**src/rtl/tf328_pkg.sv**
```systemverilog
// TF328 shared definitions: AutoConfig register offsets, FSM state types,
// and the Zorro II size-code helper used by the identity ROM.
package tf328_pkg;

  localparam logic [6:0] REG_TYPE    = 7'h00;
  localparam logic [6:0] REG_PROD    = 7'h04;
  localparam logic [6:0] REG_FLAGS   = 7'h08;
  localparam logic [6:0] REG_MANUF   = 7'h10;
  localparam logic [6:0] REG_SERIAL  = 7'h18;
  localparam logic [6:0] REG_BASE_HI = 7'h48;
  localparam logic [6:0] REG_BASE_LO = 7'h4A;
  localparam logic [6:0] REG_SHUTUP  = 7'h4C;

  typedef enum logic [1:0] {UNCFG, CONFIGURED, SHUTUP} cfg_state_t;
  typedef enum logic [1:0] {IDLE, WAIT, ACK} cyc_state_t;

  // Zorro II size field: 2MB = 110, 4MB = 111, 8MB = 000
  function automatic logic [2:0] size_code(input int size_mb);
    case (size_mb)
      2:       return 3'b110;
      4:       return 3'b111;
      default: return 3'b000;
    endcase
  endfunction

endpackage

```
**src/rtl/z2_autoconfig_if.sv**
```systemverilog
// CPU-side bus bundle between the 68020 bus logic and the AutoConfig
// responder. The master modport is the CPU side, the slave is the responder.
interface z2_autoconfig_if;

  logic [23:0] A;
  logic        AS20;
  logic        DS20;
  logic        RW20;
  logic [3:0]  D_IN;
  logic [3:0]  D_OUT;
  logic        D_OE;
  logic        DTACK;
  logic        CONFIGURED;
  logic [3:0]  BASE;
  logic        Z2_ACCESS;

  modport master (
    output A, AS20, DS20, RW20, D_IN,
    input  D_OUT, D_OE, DTACK, CONFIGURED, BASE, Z2_ACCESS
  );

  modport slave (
    input  A, AS20, DS20, RW20, D_IN,
    output D_OUT, D_OE, DTACK, CONFIGURED, BASE, Z2_ACCESS
  );

endinterface

```
**src/rtl/z2_cfg_rom.sv**
```systemverilog
// Nibble-serial AutoConfig identity ROM. Maps the byte offset A[6:0] to the
// nibble presented on D[7:4]. The type register is read as-is; every other
// register is returned inverted, and unused offsets read 4'hF.
module z2_cfg_rom
  import tf328_pkg::*;
#(
  parameter logic [15:0] MANUF_ID   = 16'h082C,
  parameter logic [7:0]  PRODUCT_ID = 8'h01,
  parameter logic [31:0] SERIAL_NO  = 32'h0000_0000,
  parameter int          SIZE_MB    = 4
) (
  input  logic [6:0] offset,
  output logic [3:0] nibble
);

  // Type: Zorro II board, added to the free memory list, no boot ROM, no chaining
  localparam logic [7:0] TYPE_BYTE  = {2'b11, 1'b1, 1'b0, 1'b0, size_code(SIZE_MB)};
  localparam logic [7:0] FLAGS_BYTE = 8'h00;

  // Offset decode; anything not listed is an unused register and reads 4'hF
  always_comb begin
    nibble = 4'hF;
    case (offset)
      REG_TYPE:            nibble = TYPE_BYTE[7:4];
      REG_TYPE + 7'd2:     nibble = TYPE_BYTE[3:0];
      REG_PROD:            nibble = ~PRODUCT_ID[7:4];
      REG_PROD + 7'd2:     nibble = ~PRODUCT_ID[3:0];
      REG_FLAGS:           nibble = ~FLAGS_BYTE[7:4];
      REG_FLAGS + 7'd2:    nibble = ~FLAGS_BYTE[3:0];
      REG_MANUF:           nibble = ~MANUF_ID[15:12];
      REG_MANUF + 7'd2:    nibble = ~MANUF_ID[11:8];
      REG_MANUF + 7'd4:    nibble = ~MANUF_ID[7:4];
      REG_MANUF + 7'd6:    nibble = ~MANUF_ID[3:0];
      REG_SERIAL:          nibble = ~SERIAL_NO[31:28];
      REG_SERIAL + 7'd2:   nibble = ~SERIAL_NO[27:24];
      REG_SERIAL + 7'd4:   nibble = ~SERIAL_NO[23:20];
      REG_SERIAL + 7'd6:   nibble = ~SERIAL_NO[19:16];
      REG_SERIAL + 7'd8:   nibble = ~SERIAL_NO[15:12];
      REG_SERIAL + 7'd10:  nibble = ~SERIAL_NO[11:8];
      REG_SERIAL + 7'd12:  nibble = ~SERIAL_NO[7:4];
      REG_SERIAL + 7'd14:  nibble = ~SERIAL_NO[3:0];
      default:             nibble = 4'hF;
    endcase
  end

endmodule

```
**src/rtl/z2_autoconfig.sv**
```systemverilog
// Zorro II AutoConfig responder for the TF328 fast RAM.
// Answers the $E80000 probe while unconfigured, latches the base address
// written to $48 and then decodes the active-low RAM window match.
// Optional build macro: Z2_SHUTUP_EN -- a write to $4C parks the board in
// SHUTUP (no responses, no RAM window) until reset. Without it, $4C writes
// are acknowledged and ignored.
module z2_autoconfig
  import tf328_pkg::*;
#(
  parameter logic [15:0] MANUF_ID   = 16'h082C,
  parameter logic [7:0]  PRODUCT_ID = 8'h01,
  parameter logic [31:0] SERIAL_NO  = 32'h0000_0000,
  parameter int          SIZE_MB    = 4
) (
  input  logic CLKCPU,
  input  logic RESET,
  z2_autoconfig_if.slave bus
);

  cfg_state_t cfg_state;
  cyc_state_t cyc_state;
  logic [3:0] base_q;
  logic [3:0] d_out_q;
  logic       d_oe_q;
  logic       dtack_q;
  logic       cfg_pend;
`ifdef Z2_SHUTUP_EN
  logic       shut_pend;
`endif
  logic [6:0] offset;
  logic [3:0] rom_nibble;
  logic [3:0] diff;
  logic       cfg_sel;
  logic       wr_strobe;

  assign offset    = bus.A[6:0];
  assign cfg_sel   = ~bus.AS20 & (bus.A[23:16] == 8'hE8) & (cfg_state == UNCFG);
  assign wr_strobe = ~bus.AS20 & ~bus.DS20 & ~bus.RW20;
  assign diff      = bus.A[23:20] - base_q;

  z2_cfg_rom #(
    .MANUF_ID  (MANUF_ID),
    .PRODUCT_ID(PRODUCT_ID),
    .SERIAL_NO (SERIAL_NO),
    .SIZE_MB   (SIZE_MB)
  ) u_rom (
    .offset(offset),
    .nibble(rom_nibble)
  );

  // Bus cycle sequencing plus the configuration state; config changes wait
  // for the end of the cycle so the current access still gets its DTACK.
  // The low base nibble at $4A is acknowledged but nothing consumes it.
  always_ff @(posedge CLKCPU or negedge RESET) begin
    if (!RESET) begin
      cyc_state <= IDLE;
      cfg_state <= UNCFG;
      base_q    <= 4'h0;
      d_out_q   <= 4'hF;
      d_oe_q    <= 1'b0;
      dtack_q   <= 1'b1;
      cfg_pend  <= 1'b0;
`ifdef Z2_SHUTUP_EN
      shut_pend <= 1'b0;
`endif
    end else begin
      case (cyc_state)
        IDLE: begin
          if (cfg_sel) begin
            cyc_state <= WAIT;
            d_oe_q    <= bus.RW20;
            d_out_q   <= rom_nibble;
          end
        end
        WAIT: begin
          if (bus.AS20) begin
            cyc_state <= IDLE;
            d_oe_q    <= 1'b0;
            d_out_q   <= 4'hF;
          end else begin
            cyc_state <= ACK;
            dtack_q   <= 1'b0;
            d_out_q   <= rom_nibble;
          end
        end
        ACK: begin
          if (bus.AS20) begin
            cyc_state <= IDLE;
            dtack_q   <= 1'b1;
            d_oe_q    <= 1'b0;
            d_out_q   <= 4'hF;
            if (cfg_pend) begin
              cfg_state <= CONFIGURED;
              cfg_pend  <= 1'b0;
            end
`ifdef Z2_SHUTUP_EN
            if (shut_pend) begin
              cfg_state <= SHUTUP;
              shut_pend <= 1'b0;
            end
`endif
          end
        end
        default: cyc_state <= IDLE;
      endcase

      if ((cyc_state != IDLE) && wr_strobe) begin
        if (offset == REG_BASE_HI) begin
          base_q   <= bus.D_IN;
          cfg_pend <= 1'b1;
        end
`ifdef Z2_SHUTUP_EN
        if (offset == REG_SHUTUP) begin
          shut_pend <= 1'b1;
        end
`endif
      end
    end
  end

  assign bus.D_OUT      = d_out_q;
  assign bus.D_OE       = d_oe_q;
  assign bus.DTACK      = dtack_q;
  assign bus.CONFIGURED = (cfg_state == CONFIGURED);
  assign bus.BASE       = base_q;
  assign bus.Z2_ACCESS  = ~((cfg_state == CONFIGURED) & ~bus.AS20 &
                            (diff < 4'(SIZE_MB)));

endmodule
```
**src/flat_wrapper.sv**
```systemverilog
// flat-port wrapper written by rule: the top's interface ports become plain ports
module z2_autoconfig_flat import tf328_pkg::*;
#(
  parameter logic [15:0] MANUF_ID   = 16'h082C,
  parameter logic [7:0]  PRODUCT_ID = 8'h01,
  parameter logic [31:0] SERIAL_NO  = 32'h0000_0000,
  parameter int          SIZE_MB    = 4
)
  (CLKCPU, RESET, bus_A, bus_AS20, bus_DS20, bus_RW20, bus_D_IN, bus_D_OUT, bus_D_OE, bus_DTACK, bus_CONFIGURED, bus_BASE, bus_Z2_ACCESS);
  z2_autoconfig_if bus_i ();
  input  logic CLKCPU;
  input  logic RESET;
  input wire logic [$bits(bus_i.A)-1:0] bus_A;
  input wire logic [$bits(bus_i.AS20)-1:0] bus_AS20;
  input wire logic [$bits(bus_i.DS20)-1:0] bus_DS20;
  input wire logic [$bits(bus_i.RW20)-1:0] bus_RW20;
  input wire logic [$bits(bus_i.D_IN)-1:0] bus_D_IN;
  output wire logic [$bits(bus_i.D_OUT)-1:0] bus_D_OUT;
  output wire logic [$bits(bus_i.D_OE)-1:0] bus_D_OE;
  output wire logic [$bits(bus_i.DTACK)-1:0] bus_DTACK;
  output wire logic [$bits(bus_i.CONFIGURED)-1:0] bus_CONFIGURED;
  output wire logic [$bits(bus_i.BASE)-1:0] bus_BASE;
  output wire logic [$bits(bus_i.Z2_ACCESS)-1:0] bus_Z2_ACCESS;
  assign bus_i.A = bus_A;
  assign bus_i.AS20 = bus_AS20;
  assign bus_i.DS20 = bus_DS20;
  assign bus_i.RW20 = bus_RW20;
  assign bus_i.D_IN = bus_D_IN;
  assign bus_D_OUT = bus_i.D_OUT;
  assign bus_D_OE = bus_i.D_OE;
  assign bus_DTACK = bus_i.DTACK;
  assign bus_CONFIGURED = bus_i.CONFIGURED;
  assign bus_BASE = bus_i.BASE;
  assign bus_Z2_ACCESS = bus_i.Z2_ACCESS;
  z2_autoconfig #(.MANUF_ID(MANUF_ID), .PRODUCT_ID(PRODUCT_ID), .SERIAL_NO(SERIAL_NO), .SIZE_MB(SIZE_MB)) u_core (.CLKCPU(CLKCPU), .RESET(RESET), .bus(bus_i));
endmodule
```
**config.mk**
```make
export PLATFORM = asap7
export DESIGN_NAME = z2_autoconfig_flat
export DESIGN_NICKNAME = d
export VERILOG_FILES = /design/src/rtl/tf328_pkg.sv /design/src/rtl/z2_autoconfig_if.sv /design/src/rtl/z2_cfg_rom.sv /design/src/rtl/z2_autoconfig.sv /design/src/flat_wrapper.sv
export SDC_FILE = /design/constraint.sdc
export NUM_CORES = 1
export LEC_CHECK = 0
export BUFFER_PORTS_ARGS = -buffer_cell BUFx2_ASAP7_75t_R
export CORE_ASPECT_RATIO = 1.1
export CORE_MARGIN = 1
export CORE_UTILIZATION = 53
export CORNER = BC
export CTS_BUF_LIST = BUFx2_ASAP7_75t_R BUFx4_ASAP7_75t_R BUFx8_ASAP7_75t_R
export CTS_CLUSTER_SIZE = 12
export DETAILED_ROUTE_END_ITERATION = 10
export GPL_ROUTABILITY_DRIVEN = 0
export MAX_ROUTING_LAYER = M5
export PLACE_DENSITY = 0.87
export SYNTH_ARGS = -nofsm -noshare
export SYNTH_HDL_FRONTEND = slang
export SYNTH_SLANG_ARGS = --single-unit
```
**constraint.sdc**
```tcl
# times in ps, capacitances in fF
create_clock -name CLKCPU -period 490 [get_ports CLKCPU]
set_clock_uncertainty 15 [all_clocks]
set_input_delay 49 -clock CLKCPU [delete_from_list [all_inputs] [get_ports CLKCPU]]
set_output_delay 49 -clock CLKCPU [all_outputs]
set_load 2 [all_outputs]
```
==> impl_metrics.yaml, run 1 <==
power:
  p_leak_nw: 10.1
  power_mw: 0.0699
  peakVddDrop_v: 0.00152
  powerDensity_mw_per_mm2: 4050
setup_path:
  r2r-start: "u_core.cyc_state[1]"
  critPathLaunchType: "register"
  arrival_ps: 212
  critPathRequiredTime_ps: 426
  worst_setup_path_startpoint: "u_core.bus.BASE[0]"
  rrSetupSlack_ps: 276
  rr_worst_depth: 5
  cp_max_fo: 3
  cp-end-kind: "primary output"
  criticalPathCategory: "register to primary output"
timing:
  fin_crit_sh_pct: 56.4
  rsz0062_at_grt: "no"
  layout_min_cycle_time_ps: 276
  max-slew-margin-rel_pct: 78.5
  setup_slack_ps: 214
  hold_violations: 0
  slew_violations: 0
  max_freq_mhz: 3620
  worst_pin_slew_ps: 68.7
  setup_violations: 0
  tns_ps: 0
flow_run:
  cap_viol_max_count: 0
final_layout:
  multiInputGateArea_sq_um: 6.47
  nets: 182
  fillCellCount: 150
  utilization_pct: 71.5
  drive_above_1_share_pct: 40.1
  seq_area_sq_um: 5.31
  antennaDiodeCount: 0
  area_growth_pct: 31.8
yosys:
  yosys_most_used_dff: "DFFASRHQNx1"
  yosys.area.top_type: "DFFASRHQNx1"
  synth_seq_cells: 14
  synthTopCellsByArea: "DFFASRHQNx1 41%, INVx1 7.4%, NOR2x1 5.4%"
  yosys_warnings: 1
  syn_avg_cell_area_sq_um: 0.133
  synth_cell_type_count: 24
  synth_top_area_share_pct: 40.6
  yosysSeqAreaShare_pct: 40.6
  syn_area_sq_um: 13.1
  async_flop_share_pct: 100
  netlist_instances: 98
global_routing:
  grt.overflow.total: 0
  grt_usage_pct: 9.00
  grt_max_degree: 15
  grt_pass1_wl_microns: 422
  grt_pass1_vias: 1012
clocking:
  clock-sinks: 14
  cts_buffers: 3
  postCtsSetupBuffers: 0
  cts_resized: 0
  path_clk_slew_ps: 17
  cts.htree.levels: 1
  clk_latency_ps: 30
  cts.path.max_buffers: 2
  clock-root-buffer: "BUFx2"
  post_cts_hold_buffer_count: 0
  tritoncts: "built"
detailed_routing:
  wl_per_cell_microns: 1.37
  firstDrtPassIters: 2
  drt_iter0_drc: 10
  vias: 1026
  viasPerCell: 5.55
  routed_wl_microns: 254
  drc: 0
  antenna_left: 0
placed_design:
  io_buffers: 35
  place_hpwl_microns: 219
  post-place-ws_ps: 237
floorplan:
  core_sq_um: 24.1
  chipWidth_microns: 6.74
  die-area_sq_um: 48.6
  initial_utilization_pct: 54.3
  io_pins: 45
  rows: 19
  die_y_microns: 7.21
worst_hold_path:
  hp-class: "input pin to async pin"
run_status:
  status: "finished, final reports clean"
-- cells by family (layout without fill, tap and decap cells) --
logic type | count (synthesis) | after routing | share of synthesized area, %
buf+inv | 24 | 60 | 9.59
other cells | 1 | 14 | 0.334
compound gates | 23 | 23 | 18.2
flops | 14 | 14 | 40.6
simple gates | 31 | 31 | 25.4
xor+xnor | 4 | 4 | 4.91
fa+ha+maj | 1 | 1 | 1.00
-- through the flow --
step	instance area (sq um)	std cells	hold slack (ps)
after floorplan	13.6	111	8.21
after global placement	17.0	182	24.0
after detailed placement	17.0	182	24.6
after CTS	17.2	185	6.81
after global routing	17.2	185	5.68
final	17.2	185	6.37
-- cell usage after synthesis (all sizes together) (2+ instances only) --
library cell,count
NAND2,3
AOI21,5
XOR2,2
AND3,6
AO21,10
INV,22
OA21,5
OA211,2
NOR2,8
BUF,2
AND5,3
DFFASRHQN,14
XNOR2,2
OR4,3
AND4,5
-- per-layer routing --
metal / vias up / global-route usage, % / routed length (microns)
M7: - / - / 0
M6: 0 / - / 0
M5: 0 / 4.16 / 16
M4: 17 / 1.81 / 31
M3: 75 / 13.3 / 116
M2: 523 / 14.7 / 90
M1: 411 / - / -
-- placed cells by master, fill, tap and decap left out, types with 2 or more instances in the layout --
cell type    instances
NAND2x1              2
OA21x2               5
AND4x1               5
OA211x2              2
AO21x1               6
BUFx2               38
INVx1               22
DFFASRHQNx1         14
NOR2x1               8
XNOR2x2              2
TIEHIx1             14
AO21x2               4
OR4x1                3
XOR2x2               2
AND5x2               2
AOI21x1              5
AND3x1               6
-- registers in the layout, indices dropped and copies added (netlist names) --
| name | count |
|---|---|
| u_core.cfg_state | 1 |
| u_core.bus.D_OE | 1 |
| u_core.bus.BASE | 4 |
| u_core.bus.D_OUT | 4 |
| u_core.cyc_state | 2 |
| u_core.bus.DTACK | 1 |
| u_core.cfg_pend | 1 |
-- path summary, 6_finish.rpt --
kind,to
worst min-delay path,u_core.bus.BASE[2]
max in group asynchronous,u_core.bus.D_OUT[3]
worst max register to register,u_core.bus.D_OE
min in group CLKCPU,u_core.bus.BASE[2]
worst max-delay path,bus_Z2_ACCESS
worst min register to register,u_core.bus.D_OUT[3]
-- report_power, final --
part / internal [mW] / leakage [nW] / switching [mW]
registers: 0.0339 / 1.70 / 0.000393
logic: 0.00717 / 8.28 / 0.00747
clock network: 0.00831 / 0.130 / 0.0126
total: 0.0494 / 10.1 / 0.0205
-- critical path, stage by stage (launching register included) --
cell         delay [ps]
DFFASRHQNx1          50
OR2x2                21
MAJx2                23
OR4x1                26
OA211x2              27
OR3x1                20
BUFx2                16
-- final cells by class --
| type | instances | share of cell area, % |
|---|---|---|
| clock buffers | 3 | 1.27 |
| repair buffers | 35 | 14.8 |
| inverters | 22 | 5.58 |
| flip-flops and latches | 14 | 30.8 |
| well taps | 38 | 6.43 |
| tie cells | 14 | 3.55 |
| multi-input cells | 59 | 37.6 |
Note: power is estimated with default switching activity, not from simulation.
==> inputs of run 2 (changes only) <==
- CORE_UTILIZATION: 53 -> 45
- PLACE_DENSITY: 0.87 -> 0.79
- clock period: 490 -> 221 ps (I/O delays scaled with it)
==> run 2 against run 1 <==
Effect of this change:
- the flow now finishes with violations (negative setup slack)
- flip-flop and latch count unchanged
- first-iteration DRC count grew to 3.8 times the previous value
- die area grew 13%
- wire length rose by 3.9%
- cell count rose by 6.5%
- sequential share of layout area is 1.5 points lower
- non-clock buffer count grew 10
- largest cell class unchanged
- highest routed layer unchanged
- sequential power rose by 120%
- critical endpoint unchanged
- clock power up 120%
- clock-buffer cell count did not move
==> impl_metrics.yaml, run 2 (same netlist as run 1, synthesis figures left out) <==
run_status:
  status: "finished with violations"
  violations: "negative setup slack"
clocking:
  cts.path.max_buffers: 2
  cts_buffers: 3
  cts.htree.levels: 1
  clk_latency_ps: 30
  path_clk_slew_ps: 17
  clock-root-buffer: "BUFx2"
  tritoncts: "built"
  clock-sinks: 14
final_layout:
  final_common_cell: "BUFx2"
  layout_common_cells: "43 x BUFx2, 22 x INVx1, 14 x DFFASRHQNx1, 14 x TIEHIx1, 8 x NOR2x1"
  area_growth_pct: 38.4
  nets: 192
  utilization_pct: 66.0
  antennaDiodeCount: 0
  fillCellCount: 171
  drive_above_1_share_pct: 43.9
  fin_area_sq_um: 18.1
setup_path:
  crit_chain: "OR2x2, MAJx2, OR4x1, OA211x2, OR3x1, BUFx3"
  critPathMaxStageDelay_ps: 44
  cp_slowest_cell: "DFFASRHQNx1"
  cp_max_fo: 3
  criticalPathCategory: "register to primary output"
  critPathRequiredTime_ps: 184
  rrSetupSlack_ps: 18
  reg2reg_to: "u_core.bus.D_OE"
  critPathLaunchType: "register"
  cp-end-kind: "primary output"
  r2r-start: "u_core.cyc_state[1]"
  arrival_ps: 201
  rr_worst_depth: 5
power:
  powerDensity_mw_per_mm2: 8730
  p_leak_nw: 10.9
  clkPwrFrac_pct: 29.3
  switching_power_mw: 0.0462
  power_frac_comb_pct: 22.6
  peakVddDrop_v: 0.00448
  p_int_mw: 0.112
  p_seq_share_pct: 48.1
  swShare_pct: 29.3
global_routing:
  grt.overflow.total: 0
  grt_pass1_wl_microns: 440
  grt_pass1_vias: 1073
  grt_max_degree: 15
  grt_usage_pct: 8.16
detailed_routing:
  viasPerCell: 5.47
  drc: 0
  antenna_left: 0
  routed_wl_microns: 264
  firstDrtPassIters: 2
  wl_per_cell_microns: 1.34
  drt_iter0_drc: 38
  vias: 1078
worst_hold_path:
  hold_start: "bus_RW20"
  holdPathStages: 4
  hp-class: "input pin to register"
  hold-path-endpoint: "u_core.bus.D_OE"
timing:
  layout_min_cycle_time_ps: 238
  hold_violations: 0
  worst_pin_slew_ps: 52.3
  setup_slack_ps: -17.3
  slew_violations: 0
  fin_crit_sh_pct: 108
  max-slew-margin-rel_pct: 83.7
  rsz0062_at_grt: "yes"
  max_freq_mhz: 4200
  setup_violations: 1
floorplan:
  rows: 20
  initial_utilization_pct: 47.7
  die_y_microns: 7.65
  io_pins: 45
  die-area_sq_um: 54.6
  core_sq_um: 27.4
  chipWidth_microns: 7.14
placed_design:
  placed_cell_area_sq_um: 17.3
  place_hpwl_microns: 216
  post-place-ws_ps: 13.2
  io_buffers: 35
flow_run:
  cap_viol_max_count: 0
## run 2: changes by cell type in the layout (fill, tap and decap cells not counted), sizes merged
cell	previous run	this run
BUF	38	48
## run 2: worst max path at each step
stage	start	end	slack, ps	cells after the start
5_1_grt	u_core.bus.BASE[0]	bus_Z2_ACCESS	-23	6
3_3_place_gp	u_core.bus.BASE[0]	bus_Z2_ACCESS	15	6
2_1_floorplan	u_core.bus.BASE[0]	bus_Z2_ACCESS	22	5
6_report	u_core.bus.BASE[0]	bus_Z2_ACCESS	-17	6
4_1_cts	u_core.bus.BASE[0]	bus_Z2_ACCESS	-20	6
3_5_place_dp	u_core.bus.BASE[0]	bus_Z2_ACCESS	13	6
## run 2: per-layer routing
| layer | vias up | track usage, % | wire, microns |
|---|---|---|---|
| M5 | 0 | 3.49 | 21 |
| M2 | 555 | 12.4 | 93 |
| M6 | 0 | - | 0 |
| M1 | 431 | - | - |
| M4 | 22 | 1.77 | 16 |
| M7 | - | - | 0 |
| M3 | 70 | 12.9 | 133 |
## run 2: critical path: cells and delay by family, from the launching register on
kind | cells | cell delay (ps)
simple gates | 3 | 64
flops | 1 | 44
fa+ha+maj | 1 | 22
buf+inv | 1 | 15
compound gates | 1 | 26
## run 2: metrics by stage
stage | instances | total power, mW | hold slack [ps] | TNS (ps)
2_1_floorplan | 111 | 0.0939 | -18.7 | 0
3_3_place_gp | 187 | 0.110 | 13.4 | 0
3_5_place_dp | 187 | 0.111 | 13.6 | 0
4_1_cts | 196 | 0.159 | 0.749 | -20.1
5_1_grt | 197 | 0.163 | 0.312 | -23.4
6_report | 197 | 0.158 | 1.68 | -17.3
## run 2: power by group through the flow
stage               clock network, mW  registers, mW  logic (mW)
finish                         0.0463         0.0760      0.0356
global route                   0.0496         0.0760      0.0372
CTS                            0.0478         0.0760      0.0351
detailed placement                  0         0.0782      0.0327
global placement                    0         0.0782      0.0321
floorplan                           0         0.0780      0.0159
## run 2: area by class of cell
class	instances	area (sq um)	area share [%]
flip-flops and latches	14	5.31	29.3
multi-input cells	59	6.47	35.8
tie cells	14	0.612	3.38
clock buffers	3	0.219	1.21
repair buffers	45	3.35	18.5
well taps	40	1.17	6.45
inverters	22	0.962	5.32
## run 2: what timing repair did
item,in CTS,in global routing
setup buffers,0,1
pin swaps,5,2
hold endpoints to repair,18,0
cloned,0,0
hold buffers,6,0
gates resized for setup,1,0
setup endpoints to repair,1,1
==> inputs of run 3 (changes only) <==
- CORE_UTILIZATION: 45 -> 46
- SYNTH_HIERARCHICAL: default -> 1
- SYNTH_MINIMUM_KEEP_SIZE: default -> 0
==> run 3 against run 2 <==
Effect of this change:
- synthesized cell count is 13% higher
- flip-flop and latch count stayed put
- power is 11% lower
- core utilization is 2.8 points lower
- highest routed layer unchanged
- the flow now finishes without violations
- die area is 4.1% higher
- hold slack better by 0.77 ps
- largest power group unchanged
- cell count is 4.6% higher
- area after synthesis is 8.0% higher
- combinational power is 26% lower
- largest cell class unchanged
==> impl_metrics.yaml, run 3 <==
power:
  peakVddDrop_v: 0.00415
  clkPwrFrac_pct: 33.9
  swShare_pct: 30.9
  p_seq_share_pct: 47.3
  p_int_mw: 0.0968
  power_frac_comb_pct: 18.8
  p_leak_nw: 11.2
  powerDensity_mw_per_mm2: 7470
  switching_power_mw: 0.0433
run_status:
  status: "finished, final reports clean"
timing:
  max_freq_mhz: 4550
  tns_ps: 0
  rsz0062_at_grt: "yes"
  fin_crit_sh_pct: 99.5
  hold_violations: 0
  setup_violations: 0
  holdWs_ps: 2.45
  worst_pin_slew_ps: 50.1
  max-slew-margin-rel_pct: 84.4
  slew_violations: 0
  layout_min_cycle_time_ps: 220
clocking:
  clock-root-buffer: "BUFx2"
  clk_latency_ps: 30
  cts.htree.levels: 1
  path_clk_slew_ps: 17
  cts_buffers: 3
  clock-sinks: 14
  cts.path.max_buffers: 2
  tritoncts: "built"
floorplan:
  chipWidth_microns: 7.28
  die_y_microns: 7.81
  die-area_sq_um: 56.9
  core_sq_um: 29.7
  rows: 21
  initial_utilization_pct: 47.6
  io_pins: 45
yosys:
  yosys_warnings: 34
  syn_avg_cell_area_sq_um: 0.127
  synth_cell_type_count: 26
  syn_area_sq_um: 14.1
  synth_seq_cells: 14
  async_flop_share_pct: 100
  yosysMostFrequentCell: "INVx1"
  yosysSeqAreaShare_pct: 37.6
  netlist_instances: 111
  yosys_most_used_dff: "DFFASRHQNx1"
  synth_top_area_share_pct: 37.6
  synthTopCellsByArea: "DFFASRHQNx1 38%, INVx1 7.7%, AND2x2 5.6%"
  synth_common_cells: "25 x INVx1, 14 x DFFASRHQNx1, 9 x AND2x2, 9 x OR3x1"
  yosys.area.top_type: "DFFASRHQNx1"
detailed_routing:
  wl_per_cell_microns: 1.32
  firstDrtPassIters: 2
  viasPerCell: 5.44
  vias: 1120
  antenna_left: 0
  routed_wl_microns: 271
  drt_iter0_drc: 19
  drc: 0
final_layout:
  seq_area_sq_um: 5.31
  antennaDiodeCount: 0
  fin_area_sq_um: 18.8
  drive_above_1_share_pct: 42.7
  multiInputGateArea_sq_um: 7.25
  layout_common_cells: "39 x BUFx2, 25 x INVx1, 14 x DFFASRHQNx1, 14 x TIEHIx1"
  area_growth_pct: 32.8
  fillCellCount: 170
  final_common_cell: "BUFx2"
  nets: 199
setup_path:
  rr_worst_depth: 4
  arrival_ps: 183
  cp_max_fo: 4
  criticalPathCategory: "register to primary output"
  critPathRequiredTime_ps: 184
  cp-end-kind: "primary output"
  critPathLaunchType: "register"
placed_design:
  place_hpwl_microns: 231
  io_buffers: 35
  placed_cell_area_sq_um: 18.2
global_routing:
  grt_pass1_wl_microns: 482
  grt_usage_pct: 8.75
  grt.overflow.total: 0
  grt_max_degree: 15
  grt_pass1_vias: 1222
flow_run:
  cap_viol_max_count: 0
worst_hold_path:
  holdPathStages: 3
  hp-class: "input pin to register"
==> run 3: cell types whose count changed in the layout (fill, tap and decap cells not counted), sizes merged, moves of 3 or more <==
cell,delta
AND2,+8
OR3,+8
AND3,-6
AO21,-6
AOI21,-5
AOI22,+4
BUF,-4
INV,+3
NOR2,-3
==> run 3: layout make-up <==
class	instances	area share (%)
Clock buffer	3	1.17
Inverter	25	5.83
Multi-Input combinational cell	67	38.6
Sequential cell	14	28.3
Tap cell	42	6.53
Tie cell	14	3.26
Timing Repair Buffer	41	16.3
==> run 3: worst max-delay path, cell delays in order (launching register included) <==
cell and delay (ps):
DFFASRHQNx1 46, XOR2x2 31, AND4x1 26, OAI21x1 7, OA211x2 27, BUFx3 14
==> run 3: kinds of logic after synthesis <==
kind of cell    after synthesis  synth area share (%)
simple gates                 43                  29.1
buf+inv                      29                  10.8
compound gates               20                  17.9
flops                        14                  37.6
xor+xnor                      3                  3.41
fa+ha+maj                     1                 0.929
other cells                   1                 0.310
==> run 3: power by group through the flow <==
stage | clock network (mW) | logic [mW] | registers, mW
floorplan | 0 | 0.0115 | 0.0683
global placement | 0 | 0.0248 | 0.0682
detailed placement | 0 | 0.0253 | 0.0682
CTS | 0.0478 | 0.0262 | 0.0663
global route | 0.0505 | 0.0280 | 0.0662
finish | 0.0475 | 0.0264 | 0.0663
==> run 3: worst paths after layout <==
path | from | end | slack [ps]
setup / recovery | u_core/bus.BASE[3] | bus_Z2_ACCESS | 1
hold / removal | bus_AS20 | u_core/bus.DTACK | 2
setup reg to reg | u_core/cyc_state[0] | u_core/bus.BASE[0] | 42
hold reg to reg | u_core/cfg_pend | u_core/cfg_state[0] | 23
max in group asynchronous | RESET | u_core/bus.D_OUT[1] | 161
min in group asynchronous | RESET | u_core/bus.D_OE | 3
==> run 3: routing by layer <==
| layer | track usage [%] | vias up | wire, microns |
|---|---|---|---|
| M2 | 11.9 | 559 | 90 |
| M7 | - | - | 0 |
| M3 | 14.0 | 74 | 136 |
| M6 | - | 0 | 0 |
| M5 | 4.11 | 0 | 19 |
| M1 | - | 463 | - |
| M4 | 2.93 | 24 | 24 |
==> run 3: timing repair <==
item,4_1_cts,5_1_grt
hold endpoints to repair,14,0
pin swaps,1,3
hold buffers,2,0
gates resized for setup,0,1
setup buffers,2,0
setup endpoints to repair,1,1
==> run 3: through the flow <==
step	utilization (%)	total power, mW	cells	setup slack, ps
5_1_grt	63.2	0.145	206	-4.42
3_5_place_dp	61.3	0.0936	199	33.6
6_report	63.2	0.140	206	1.15
4_1_cts	63.1	0.140	206	0.127
2_1_floorplan	-	0.0797	124	38.8
3_3_place_gp	61.3	0.0931	199	35.7
